==> src/rtl/fpga_rst_pkg.sv <==
// Shared types and parameter defaults for the FPGA reset sequencer.
package fpga_rst_pkg;

    typedef enum logic [1:0] {
        HOLD       = 2'd0,
        WAIT_CALIB = 2'd1,
        DEV_RUN    = 2'd2,
        CPU_RUN    = 2'd3
    } rst_state_e;

    localparam int unsigned DEF_DEBOUNCE_CYCLES      = 50000;
    localparam int unsigned DEF_RST_HOLD_CYCLES      = 256;
    localparam int unsigned DEF_START_GAP_CYCLES     = 16;
    localparam bit          DEF_START_ON_BUTTON      = 1'b1;
    localparam int unsigned DEF_CALIB_TIMEOUT_CYCLES = 50_000_000;

endpackage

==> src/rtl/rst_debounce.sv <==
// Button synchronizer and debouncer producing single-cycle press/release pulses.
module rst_debounce
    import fpga_rst_pkg::*;
#(
    parameter int unsigned DEBOUNCE_CYCLES = DEF_DEBOUNCE_CYCLES
) (
    input  logic clk,
    input  logic rst,
    input  logic btn_n_i,
    output logic btn_press,
    output logic btn_release
);

    localparam int unsigned CNT_W = $clog2(DEBOUNCE_CYCLES + 1);

    logic             btn_meta;
    logic             btn_sync;
    logic             btn_db;
    logic [CNT_W-1:0] cnt;

    // Synchronizer resets to the released level so reset itself is never seen as a press
    always_ff @(posedge clk or posedge rst) begin
        if (rst) begin
            btn_meta <= 1'b1;
            btn_sync <= 1'b1;
        end else begin
            btn_meta <= btn_n_i;
            btn_sync <= btn_meta;
        end
    end

    always_ff @(posedge clk or posedge rst) begin
        if (rst) begin
            cnt         <= '0;
            btn_db      <= 1'b1;
            btn_press   <= 1'b0;
            btn_release <= 1'b0;
        end else begin
            btn_press   <= 1'b0;
            btn_release <= 1'b0;
            if (btn_sync == btn_db) begin
                cnt <= '0;
            end else if (32'(cnt) + 32'd1 >= DEBOUNCE_CYCLES) begin
                cnt         <= '0;
                btn_db      <= btn_sync;
                btn_press   <= btn_db;
                btn_release <= ~btn_db;
            end else begin
                cnt <= cnt + CNT_W'(1);
            end
        end
    end

endmodule

==> src/rtl/fpga_rst_sequencer.sv <==
// Orders device, CPU and PHY reset release behind DDR calibration and the board button.
module fpga_rst_sequencer
    import fpga_rst_pkg::*;
#(
    parameter int unsigned DEBOUNCE_CYCLES      = DEF_DEBOUNCE_CYCLES,
    parameter int unsigned RST_HOLD_CYCLES      = DEF_RST_HOLD_CYCLES,
    parameter int unsigned START_GAP_CYCLES     = DEF_START_GAP_CYCLES,
    parameter bit          START_ON_BUTTON      = DEF_START_ON_BUTTON,
    parameter int unsigned CALIB_TIMEOUT_CYCLES = DEF_CALIB_TIMEOUT_CYCLES
) (
    input  logic       clk,
    input  logic       rst,
    input  logic       btn_n_i,
    input  logic       calib_done_i,
    output logic       dev_rstn,
    output logic       cpu_rstn,
    output logic       phy_rst_b,
    output logic [1:0] state_o,
    output logic       calib_timeout_o
);

    localparam int unsigned HOLD_W = $clog2(RST_HOLD_CYCLES + 1);
    localparam int unsigned GAP_W  = $clog2(START_GAP_CYCLES + 1);
    localparam int unsigned TO_W   = $clog2(CALIB_TIMEOUT_CYCLES + 1);

    rst_state_e        state, state_next;
    logic [HOLD_W-1:0] hold_cnt, hold_next;
    logic [GAP_W-1:0]  gap_cnt, gap_next;
    logic [TO_W-1:0]   to_cnt, to_next;
    logic              timeout_next;
    logic              dev_next, cpu_next;
    logic              calib_meta, calib_sync;
    logic              btn_press, btn_release;

    rst_debounce #(
        .DEBOUNCE_CYCLES(DEBOUNCE_CYCLES)
    ) u_debounce (
        .clk        (clk),
        .rst        (rst),
        .btn_n_i    (btn_n_i),
        .btn_press  (btn_press),
        .btn_release(btn_release)
    );

    always_ff @(posedge clk or posedge rst) begin
        if (rst) begin
            calib_meta <= 1'b0;
            calib_sync <= 1'b0;
        end else begin
            calib_meta <= calib_done_i;
            calib_sync <= calib_meta;
        end
    end

    always_ff @(posedge clk or posedge rst) begin
        if (rst) begin
            state           <= HOLD;
            hold_cnt        <= '0;
            gap_cnt         <= '0;
            to_cnt          <= '0;
            calib_timeout_o <= 1'b0;
            dev_rstn        <= 1'b0;
            cpu_rstn        <= 1'b0;
        end else begin
            state           <= state_next;
            hold_cnt        <= hold_next;
            gap_cnt         <= gap_next;
            to_cnt          <= to_next;
            calib_timeout_o <= timeout_next;
            dev_rstn        <= dev_next;
            cpu_rstn        <= cpu_next;
        end
    end

    // Counters clear whenever their state is not active, so each visit starts fresh
    always_comb begin
        state_next   = state;
        hold_next    = '0;
        gap_next     = '0;
        to_next      = '0;
        timeout_next = calib_timeout_o;
        unique case (state)
            HOLD: begin
                if (32'(hold_cnt) + 32'd1 >= RST_HOLD_CYCLES) begin
                    state_next = WAIT_CALIB;
                end else begin
                    hold_next = hold_cnt + HOLD_W'(1);
                end
            end
            WAIT_CALIB: begin
                if (to_cnt != TO_W'(CALIB_TIMEOUT_CYCLES)) begin
                    to_next = to_cnt + TO_W'(1);
                end else begin
                    to_next = to_cnt;
                end
                if (to_next == TO_W'(CALIB_TIMEOUT_CYCLES)) begin
                    timeout_next = 1'b1;
                end
                if (calib_sync) begin
                    state_next = DEV_RUN;
                end
            end
            DEV_RUN: begin
                if (!calib_sync) begin
                    state_next = WAIT_CALIB;
                end else if (START_ON_BUTTON) begin
                    if (btn_release) begin
                        state_next = CPU_RUN;
                    end
                end else if (32'(gap_cnt) + 32'd1 >= START_GAP_CYCLES) begin
                    state_next = CPU_RUN;
                end else begin
                    gap_next = gap_cnt + GAP_W'(1);
                end
            end
            CPU_RUN: begin
                if (!calib_sync) begin
                    state_next = WAIT_CALIB;
                end else if (btn_press) begin
                    state_next = DEV_RUN;
                end
            end
        endcase
        dev_next = (state_next == DEV_RUN) || (state_next == CPU_RUN);
        cpu_next = (state_next == CPU_RUN);
    end

    assign phy_rst_b = cpu_rstn;
    assign state_o   = state;

endmodule
==> config.mk <==
export PLATFORM = asap7
export DESIGN_NAME = fpga_rst_sequencer
export DESIGN_NICKNAME = d
export VERILOG_FILES = /design/src/rtl/fpga_rst_pkg.sv /design/src/rtl/rst_debounce.sv /design/src/rtl/fpga_rst_sequencer.sv
export SDC_FILE = /design/constraint.sdc
export NUM_CORES = 1
export LEC_CHECK = 0
export BUFFER_PORTS_ARGS = -buffer_cell BUFx2_ASAP7_75t_R
export CORE_ASPECT_RATIO = 1.5
export CORE_MARGIN = 1
export CORE_UTILIZATION = 35
export CORNER = TC
export CTS_CLUSTER_SIZE = 12
export DETAILED_ROUTE_END_ITERATION = 16
export GPL_TIMING_DRIVEN = 1
export PLACE_DENSITY_LB_ADDON = 0.08
export SKIP_CTS_REPAIR_TIMING = 1
export SYNTH_ARGS = -nofsm -noshare
export SYNTH_HDL_FRONTEND = slang
export SYNTH_SLANG_ARGS = --single-unit
==> constraint.sdc <==
# times in ps, capacitances in fF
create_clock -name clk -period 1130 [get_ports clk]
set_clock_uncertainty 10 [all_clocks]
set_input_delay 56.5 -clock clk [delete_from_list [all_inputs] [get_ports clk]]
set_output_delay 56.5 -clock clk [all_outputs]
set_load 3 [all_outputs]
==> flow_metrics.tcl, run 1 <==
set metrics [dict create \
    status "finished clean" \
    cap_violations 0 \
    cts_sinks 61 \
    viasPerCell 5.83 \
    sw_frac_of_total 0.272 \
    holdCritPathClass "primary input to register" \
    clk_pin_slew_ps 20 \
    clk_latency_ps 61 \
    final_area_um2 51.4 \
    p_int_mw 0.0667 \
    clockBufferDepth 2 \
    crit_type "register to register" \
    fmax_mhz 2430 \
    worst_ir_drop_vdd_uv 440 \
    top_regs "to_cnt: 26 flops, u_debounce.cnt: 16 flops, hold_cnt: 8 flops" \
    p_leak_nw 34.5 \
    synth-seq-cells 61 \
    synth_warnings 1 \
    synth_area_um2 43.9 \
    cts_tree "built" \
    syn_area_per_cell_um2 0.158 \
    critPathBufInv 0 \
    synth-seq-area-share 0.527 \
    rsz0062_at_grt "no" \
    ant_nets 0 \
    num_vias 2651 \
    gr-total-overflow 0 \
    drv_slew 0 \
    final.setup.tns_ps 0 \
    finish.utilization 0.419 \
    cp-end-kind "register" \
    chipWidth_um 11.1 \
    worstPathCellList "OR5x1 -> OR5x1 -> OR4x1 -> XOR2x2 -> AND5x1 -> AO31x2" \
    largest_reg_flops 26 \
    required_ps 1163 \
    diodes 0 \
    drt-total-wl_um 709 \
    fp-row-count 50 \
    clkPwrFrac 0.542 \
    cpMostUsedCell "OR5x1" \
    n_fill_cell 642 \
    finalNetCount 355 \
    power_frac_seq 0.411 \
    cts_root_buf "BUFx4" \
    cts_buffers 9 \
    critPathArrivalTime_ps 445 \
    finalSetupViolations 0 \
    switchingPower_mw 0.0250 \
    ios 10 \
    drt_first_pass_iters 3 \
    crit_path_max_incr_delay_ps 85 \
    initial_core_util 0.358 \
    combPwrFrac 0.046 \
    min_period_ps 412 \
    grt_pass1_vias 2581 \
    layout_setup_ws_ps 718 \
    grt_start_max_net_pins 62 \
    crit_path_start_kind "register" \
    hold_slack_ps 19.2 \
    regMostFlops "to_cnt" \
    cpMaxStageDelayCell "DFFASRHQNx1" \
    synth_cell_type_count 25 \
    slew_headroom 0.431 \
    grt_util_all_layers 0.0541 \
    hpwl_um 503 \
    crit_family "simple AND/OR/NAND/NOR gates" \
    place_area_um2 49.3 \
    die_area_um2 175 \
    area_growth_pct 17.0 \
    seq_area_um2 23.1 \
    multi_input_area_um2 18.9 \
    finalHoldViolCount 0 \
    fp.coreArea_um2 122 \
    grt_pass1_wl_um 1200 \
    final_cell_mix "61 x DFFASRHQNx1, 61 x TIEHIx1, 32 x AND3x1, 23 x NAND2x1" \
    drc 0 \
    p_per_area_mw_per_mm2 1790 \
    syn-instance-count 277 \
    cts.htree.levels 3 \
    tightest_slew_ps 182 \
    pre_cts_slack_ps 722 \
    critPathMaxFanout 7 \
    die_y_um 15.7 \
    drt_iter0_drc 77 \
    gp_congestion 0.555 \
    drive_gt1_frac 0.223 \
    period_share 0.364 \
    wl_per_cell_um 1.56 \
    io_buffers 9 \
]
-- layout make-up --
cell class              count  area share
repair buffers             14      0.0202
clock buffers              15      0.0349
multi-input cells         184       0.369
well taps                 100      0.0568
tie cells                  61      0.0520
flip-flops and latches     61       0.450
inverters                  20      0.0173
-- cells in the mapped netlist (all sizes together) --
cell        n  area, um2
XOR2       13       2.08
AND3       32       2.80
AOI21       2      0.233
OA211       2      0.233
OAI21      18       2.10
OA21        1      0.102
BUF        11      0.904
NOR2        5      0.437
TIEHI       1     0.0437
INV        20      0.875
AO31        2      0.467
AND2       19       1.66
OR4        15       1.53
XNOR2       4      0.671
OR5         5      0.583
OR3        18       1.57
AND5        6      0.700
OR2        10      0.875
NAND2      23       2.01
DFFASRHQN  61       23.1
AND4        5      0.510
AO21        4      0.350
-- kinds of logic after synthesis --
family,after synthesis,synth area share
AO/OA/AOI/OAI,29,0.0794
XOR/XNOR,17,0.0628
buffers and inverters,31,0.0405
flip-flops,61,0.527
other,1,0.000997
AND/OR/NAND/NOR,138,0.289
-- final timing paths --
kind,start,to,slack [ps],cells past startpoint
min in group asynchronous,rst,cpu_rstn,37,3
max in group asynchronous,rst,u_debounce.btn_db,992,3
min reg2reg,u_debounce.btn_meta,u_debounce.btn_sync,37,1
min,btn_n_i,u_debounce.btn_meta,19,3
max,to_cnt[0],calib_timeout_o,718,6
max reg2reg,to_cnt[0],calib_timeout_o,718,6
-- per-stage QoR --
step | std cells | total power, mW
floorplan | 337 | 0.0423
global placement | 436 | 0.0429
detailed placement | 436 | 0.0429
CTS | 451 | 0.0929
global route | 455 | 0.0955
finish | 455 | 0.0918
-- layer usage --
metal,up-vias,track usage,wire [um]
M1,1040,-,-
M2,1539,0.103,249
M3,51,0.122,412
M4,21,0.0102,20
M5,0,0.0268,26
M6,0,0,0
M7,-,0,0
-- tightest hold or removal path, delay by kind of cell --
family | cells | cell delay [ps]
buf+inv | 3 | 49
-- power by group through the flow --
| stage | Sequential (mW) | Clock, mW | Combinational [mW] |
|---|---|---|---|
| after floorplan | 0.0388 | 0 | 0.00350 |
| after global placement | 0.0389 | 0 | 0.00405 |
| after detailed placement | 0.0389 | 0 | 0.00407 |
| after CTS | 0.0377 | 0.0511 | 0.00407 |
| after global routing | 0.0377 | 0.0532 | 0.00463 |
| final | 0.0378 | 0.0497 | 0.00426 |
Power figures use the tool's default switching activity.
==> inputs of run 2 (changes only) <==
==> constraint.sdc (replaced) <==
# times in ps, capacitances in fF
create_clock -name clk -period 410 [get_ports clk]
set_clock_uncertainty 10 [all_clocks]
set_input_delay 20.5 -clock clk [delete_from_list [all_inputs] [get_ports clk]]
set_output_delay 20.5 -clock clk [all_outputs]
set_load 3 [all_outputs]
==> run 2 against run 1 <==
Net effect:
- sequential share of layout area down 1.3 points
- worst hold slack got worse by 3.0 ps
- sequential power rose to 2.8 times the previous value
- non-clock buffer count up 19
- core utilization increased by 1.3 points
- global-route usage grew 0.18 points
- fmax is 7.6% higher
==> flow_metrics.tcl, run 2 (synthesized netlist as in run 1, its figures left out) <==
set metrics [dict create \
    status "finished clean" \
    hold_slack_ps 16.2 \
    final.setup.tns_ps 0 \
    cp-end-kind "register" \
    initial_core_util 0.358 \
    cts_tree "built" \
    finalSetupViolations 0 \
    layout_setup_ws_ps 27.4 \
    cpMostUsedCell "OR5x1" \
    chipWidth_um 11.1 \
    combPwrFrac 0.052 \
    holdCritPathClass "primary input to register" \
    largest_reg_flops 26 \
    dpl.cell_count 446 \
    hpwl_um 553 \
    drv_slew 0 \
    finalNetCount 374 \
    fp.coreArea_um2 122 \
    drt_first_pass_iters 2 \
    p_leak_nw 37.2 \
    slew_headroom 0.577 \
    gr-total-overflow 0 \
    crit_path_start_kind "register" \
    power_frac_seq 0.409 \
    min_period_ps 383 \
    p_per_area_mw_per_mm2 4810 \
    critPathMaxFanout 4 \
    cpMaxStageDelayCell "DFFASRHQNx1" \
    required_ps 444 \
    finalHoldViolCount 0 \
    critPathArrivalTime_ps 416 \
    die_y_um 15.7 \
    wl_per_cell_um 1.59 \
    drt_iter0_drc 48 \
    worst_ir_drop_vdd_uv 1090 \
    sw_frac_of_total 0.288 \
    p_int_mw 0.181 \
    grt_pass1_wl_um 1210 \
    num_vias 2750 \
    clk_pin_slew_ps 21 \
    die_area_um2 175 \
    drc 0 \
    cap_violations 0 \
    regMostFlops "to_cnt" \
    area_growth_pct 20.6 \
    clkPwrFrac 0.539 \
    fin_cells 475 \
    ios 10 \
    pre_cts_slack_ps 32.1 \
    grt_util_all_layers 0.0559 \
    period_share 0.933 \
    fmax_mhz 2610 \
    worstPathCellList "OR5x1 -> OR5x1 -> OR4x1 -> XOR2x2 -> AND5x1 -> AO31x2" \
    cts_root_buf "BUFx4" \
    cts.htree.levels 3 \
    top_regs "to_cnt: 26 flops, u_debounce.cnt: 16 flops, hold_cnt: 8 flops" \
    diodes 0 \
    viasPerCell 5.79 \
    fp-row-count 50 \
    drive_gt1_frac 0.264 \
    crit_path_max_incr_delay_ps 73 \
    rsz0062_at_grt "no" \
    drt-total-wl_um 754 \
    grt_pass1_vias 2601 \
    cts_sinks 61 \
    grt_start_max_net_pins 44 \
    clockBufferDepth 2 \
    total_power_mw 0.254 \
    ant_nets 0 \
    cts_buffers 9 \
    clk_latency_ps 61 \
    io_buffers 9 \
    gp_congestion 0.529 \
    crit_type "register to register" \
    final_cell_mix "61 x DFFASRHQNx1, 61 x TIEHIx1, 32 x AND3x1, 24 x BUFx2, 23 x NAND2x1" \
    tightest_slew_ps 135 \
    switchingPower_mw 0.0732 \
]
## run 2: changes by cell type in the layout (fill, tap and decap cells not counted)
cell | previous run | this run
BUFx8 | 3 | 1
INVx3 | 0 | 1
BUFx2 | 15 | 24
INVx4 | 0 | 1
BUFx3 | 1 | 11
BUFx10 | 1 | 2
## run 2: critical path, delay by kind of cell, from the launching register on
family,cells,cell delay [ps]
simple gates,4,219
flops,1,73
xor+xnor,1,40
compound gates,1,22
## run 2: through the flow
stage	util	area, um2
after floorplan	-	46.5
after global placement	0.409	50.1
after detailed placement	0.409	50.1
after CTS	0.424	51.9
after global routing	0.432	52.9
final	0.432	52.9
## run 2: final cells by class
class,instances,area (um2)
clock buffer,14,1.65
sequential,61,23.1
clock inverter,2,0.160
multi-input combinational,184,18.9
fill,629,69.6
inverter,20,0.889
tie,61,2.67
tap,100,2.92
timing repair buffer,33,2.57
## run 2: metal layers
metal  wire length (um)  GRT usage
M2                  254     0.0986
M3                  449      0.132
M4                   29     0.0162
M5                   21     0.0212
M6                    0          0
M7                    0          0
## run 2: power by group through the flow
| stage | logic (mW) | clock network (mW) | registers, mW |
|---|---|---|---|
| 6_report | 0.0133 | 0.137 | 0.104 |
| 2_1_floorplan | 0.00960 | 0 | 0.107 |
| 3_3_place_gp | 0.0112 | 0 | 0.107 |
| 4_1_cts | 0.0113 | 0.141 | 0.104 |
| 5_1_grt | 0.0143 | 0.147 | 0.104 |
| 3_5_place_dp | 0.0112 | 0 | 0.107 |
## run 2: final timing paths
| kind | cells past startpoint | to | slack [ps] | startpoint |
|---|---|---|---|---|
| worst max-delay path | 6 | calib_timeout_o | 27 | to_cnt[2] |
| worst min-delay path | 5 | calib_meta | 16 | calib_done_i |
| worst max register to register | 6 | calib_timeout_o | 27 | to_cnt[2] |
| worst min register to register | 1 | calib_sync | 36 | calib_meta |
| max in group asynchronous | 7 | to_cnt[19] | 281 | rst |
| min in group asynchronous | 6 | u_debounce.btn_meta | 19 | rst |
==> inputs of run 3 (changes only) <==
--- a/config.mk
+++ b/config.mk
@@ -14,7 +14,9 @@
 export DETAILED_ROUTE_END_ITERATION = 16
 export GPL_TIMING_DRIVEN = 1
 export PLACE_DENSITY_LB_ADDON = 0.08
+export RECOVER_POWER = 25
 export SKIP_CTS_REPAIR_TIMING = 1
+export SLEW_MARGIN = 20
 export SYNTH_ARGS = -nofsm -noshare
 export SYNTH_HDL_FRONTEND = slang
 export SYNTH_SLANG_ARGS = --single-unit
==> constraint.sdc (replaced) <==
# times in ps, capacitances in fF
create_clock -name clk -period 340 [get_ports clk]
set_clock_uncertainty 10 [all_clocks]
set_input_delay 17 -clock clk [delete_from_list [all_inputs] [get_ports clk]]
set_output_delay 17 -clock clk [all_outputs]
set_load 3 [all_outputs]
==> run 3 against run 2 <==
Net effect:
- the flow now finishes with violations (negative setup slack)
- wire length rose by 5.0%
- first-iteration DRC count rose by 17%
- cell count rose by 7.8%
- combinational power rose by 41%
- worst hold slack got worse by 4.6 ps
- register-to-register slack got worse by 47 ps
- global-route usage rose by 0.17 points
- worst setup slack got worse by 47 ps
- critical path depth did not move
- die area did not move
- largest power group unchanged
- highest routed layer unchanged
==> flow_metrics.tcl, run 3 (synthesized netlist as in run 1, its figures left out) <==
set metrics [dict create \
    cts_root_buf "BUFx4" \
    cts_tree "built" \
    crit_path_max_incr_delay_ps 67 \
    min_period_ps 359 \
    final_cell_mix "61 x DFFASRHQNx1, 61 x TIEHIx1, 44 x BUFx3, 32 x AND3x1" \
    gr-total-overflow 0 \
    clk_pin_slew_ps 22 \
    tightest_slew_ps 207 \
    drt_first_pass_iters 3 \
    p_int_mw 0.217 \
    viasPerCell 5.72 \
    top_regs "to_cnt: 26 flops, u_debounce.cnt: 16 flops, hold_cnt: 8 flops" \
    cpMaxStageDelayCell "OR5x1" \
    cap_violations 0 \
    drv_slew 0 \
    final_area_um2 57.0 \
    grt_pass1_wl_um 1280 \
    wl_per_cell_um 1.55 \
    grt_pass1_vias 2712 \
    finalNetCount 411 \
    finalHoldViolCount 0 \
    grt_util_all_layers 0.0576 \
    die_y_um 15.7 \
    wl_m3_um 465 \
    regMostFlops "to_cnt" \
    clkPwrFrac 0.541 \
    hpwl_um 556 \
    place_area_um2 53.4 \
    cts_sinks 61 \
    cts_buffers 9 \
    critPathArrivalTime_ps 394 \
    cts.htree.levels 3 \
    fmax_mhz 2780 \
    p_per_area_mw_per_mm2 5470 \
    chipWidth_um 11.1 \
    crit_type "register to register" \
    hold_slack_ps 11.6 \
    cp-end-kind "register" \
    slew_headroom 0.352 \
    gp_congestion 0.572 \
    worstPathCellList "OR5x1 -> OR5x1 -> OR3x1 -> XOR2x2 -> AND5x2 -> AO31x2" \
    drive_gt1_frac 0.335 \
    drt-total-wl_um 792 \
    switchingPower_mw 0.0954 \
    power_frac_seq 0.399 \
    drt_iter0_drc 56 \
    holdCritPathClass "primary input to register" \
    initial_core_util 0.358 \
    ant_nets 0 \
    largest_reg_flops 26 \
    fp.coreArea_um2 122 \
    clockBufferDepth 2 \
    worst_ir_drop_vdd_uv 2050 \
    clk_latency_ps 62 \
    fp-row-count 50 \
    violations "negative setup slack" \
    m4_length_um 23 \
    die_area_um2 175 \
    sw_frac_of_total 0.306 \
    finalSetupViolations 3 \
    combPwrFrac 0.060 \
    diodes 0 \
    layout_setup_ws_ps -19.1 \
    area_growth_pct 29.9 \
    cpMostUsedCell "OR5x1" \
    rsz0062_at_grt "yes" \
    required_ps 375 \
    grt_start_max_net_pins 45 \
    status "finished with violations" \
    io_buffers 9 \
    ios 10 \
    num_vias 2928 \
    crit_path_start_kind "register" \
    period_share 1.06 \
    p_leak_nw 46.2 \
    m2Wirelength_um 281 \
    critPathMaxFanout 6 \
    drc 0 \
]
-- run 3: routing by layer --
| metal | global-route usage | vias to the layer above | share of wire |
|---|---|---|---|
| M7 | 0 | - | 0 |
| M5 | 0.0200 | 0 | 0.028 |
| M4 | 0.0144 | 20 | 0.029 |
| M2 | 0.111 | 1691 | 0.35 |
| M3 | 0.132 | 61 | 0.59 |
| M1 | - | 1156 | - |
| M6 | 0 | 0 | 0 |
-- run 3: cell type report --
| cell class | instances | area (um2) |
|---|---|---|
| clock inverters | 4 | 0.335 |
| fillers | 646 | 65.5 |
| repair buffers | 69 | 5.82 |
| multi-input cells | 185 | 19.8 |
| well taps | 100 | 2.92 |
| clock buffers | 12 | 1.50 |
| flip-flops and latches | 61 | 23.1 |
| inverters | 20 | 0.875 |
| tie cells | 61 | 2.67 |
-- run 3: path summary, 6_finish.rpt --
kind	startpoint	end	slack [ps]	cells past startpoint
min in group asynchronous	rst	u_debounce.btn_meta	21	6
worst max-delay path	to_cnt[4]	calib_timeout_o	-19	6
worst min-delay path	btn_n_i	u_debounce.btn_meta	12	5
worst max register to register	to_cnt[4]	calib_timeout_o	-19	6
max in group asynchronous	rst	to_cnt[13]	171	7
worst min register to register	u_debounce.btn_meta	u_debounce.btn_sync	37	1
-- run 3: through the flow --
stage / utilization / std cells / power (mW) / worst slack [ps] / TNS [ps]
3_3_place_gp: 0.436 / 476 / 0.144 / -18.6 / -66.7
2_1_floorplan: - / 337 / 0.141 / -44.7 / -165
5_1_grt: 0.465 / 512 / 0.325 / -27.6 / -72.1
4_1_cts: 0.451 / 492 / 0.313 / -25.4 / -139
6_report: 0.465 / 512 / 0.312 / -19.1 / -46.0
3_5_place_dp: 0.436 / 476 / 0.145 / -21.4 / -93.6
-- run 3: power groups by stage --
| stage | Combinational, mW | Sequential [mW] | Clock, mW |
|---|---|---|---|
| global placement | 0.0160 | 0.128 | 0 |
| detailed placement | 0.0161 | 0.128 | 0 |
| finish | 0.0187 | 0.125 | 0.169 |
| global route | 0.0202 | 0.125 | 0.181 |
| floorplan | 0.0124 | 0.129 | 0 |
| CTS | 0.0161 | 0.125 | 0.173 |
-- run 3: critical path, delay by kind of cell (launching register included) --
family | cells | cell delay [ps]
and+or+nand+nor | 4 | 207
DFF | 1 | 63
xor gates and xnor gates | 1 | 40
AOI/OAI and AO/OA | 1 | 21
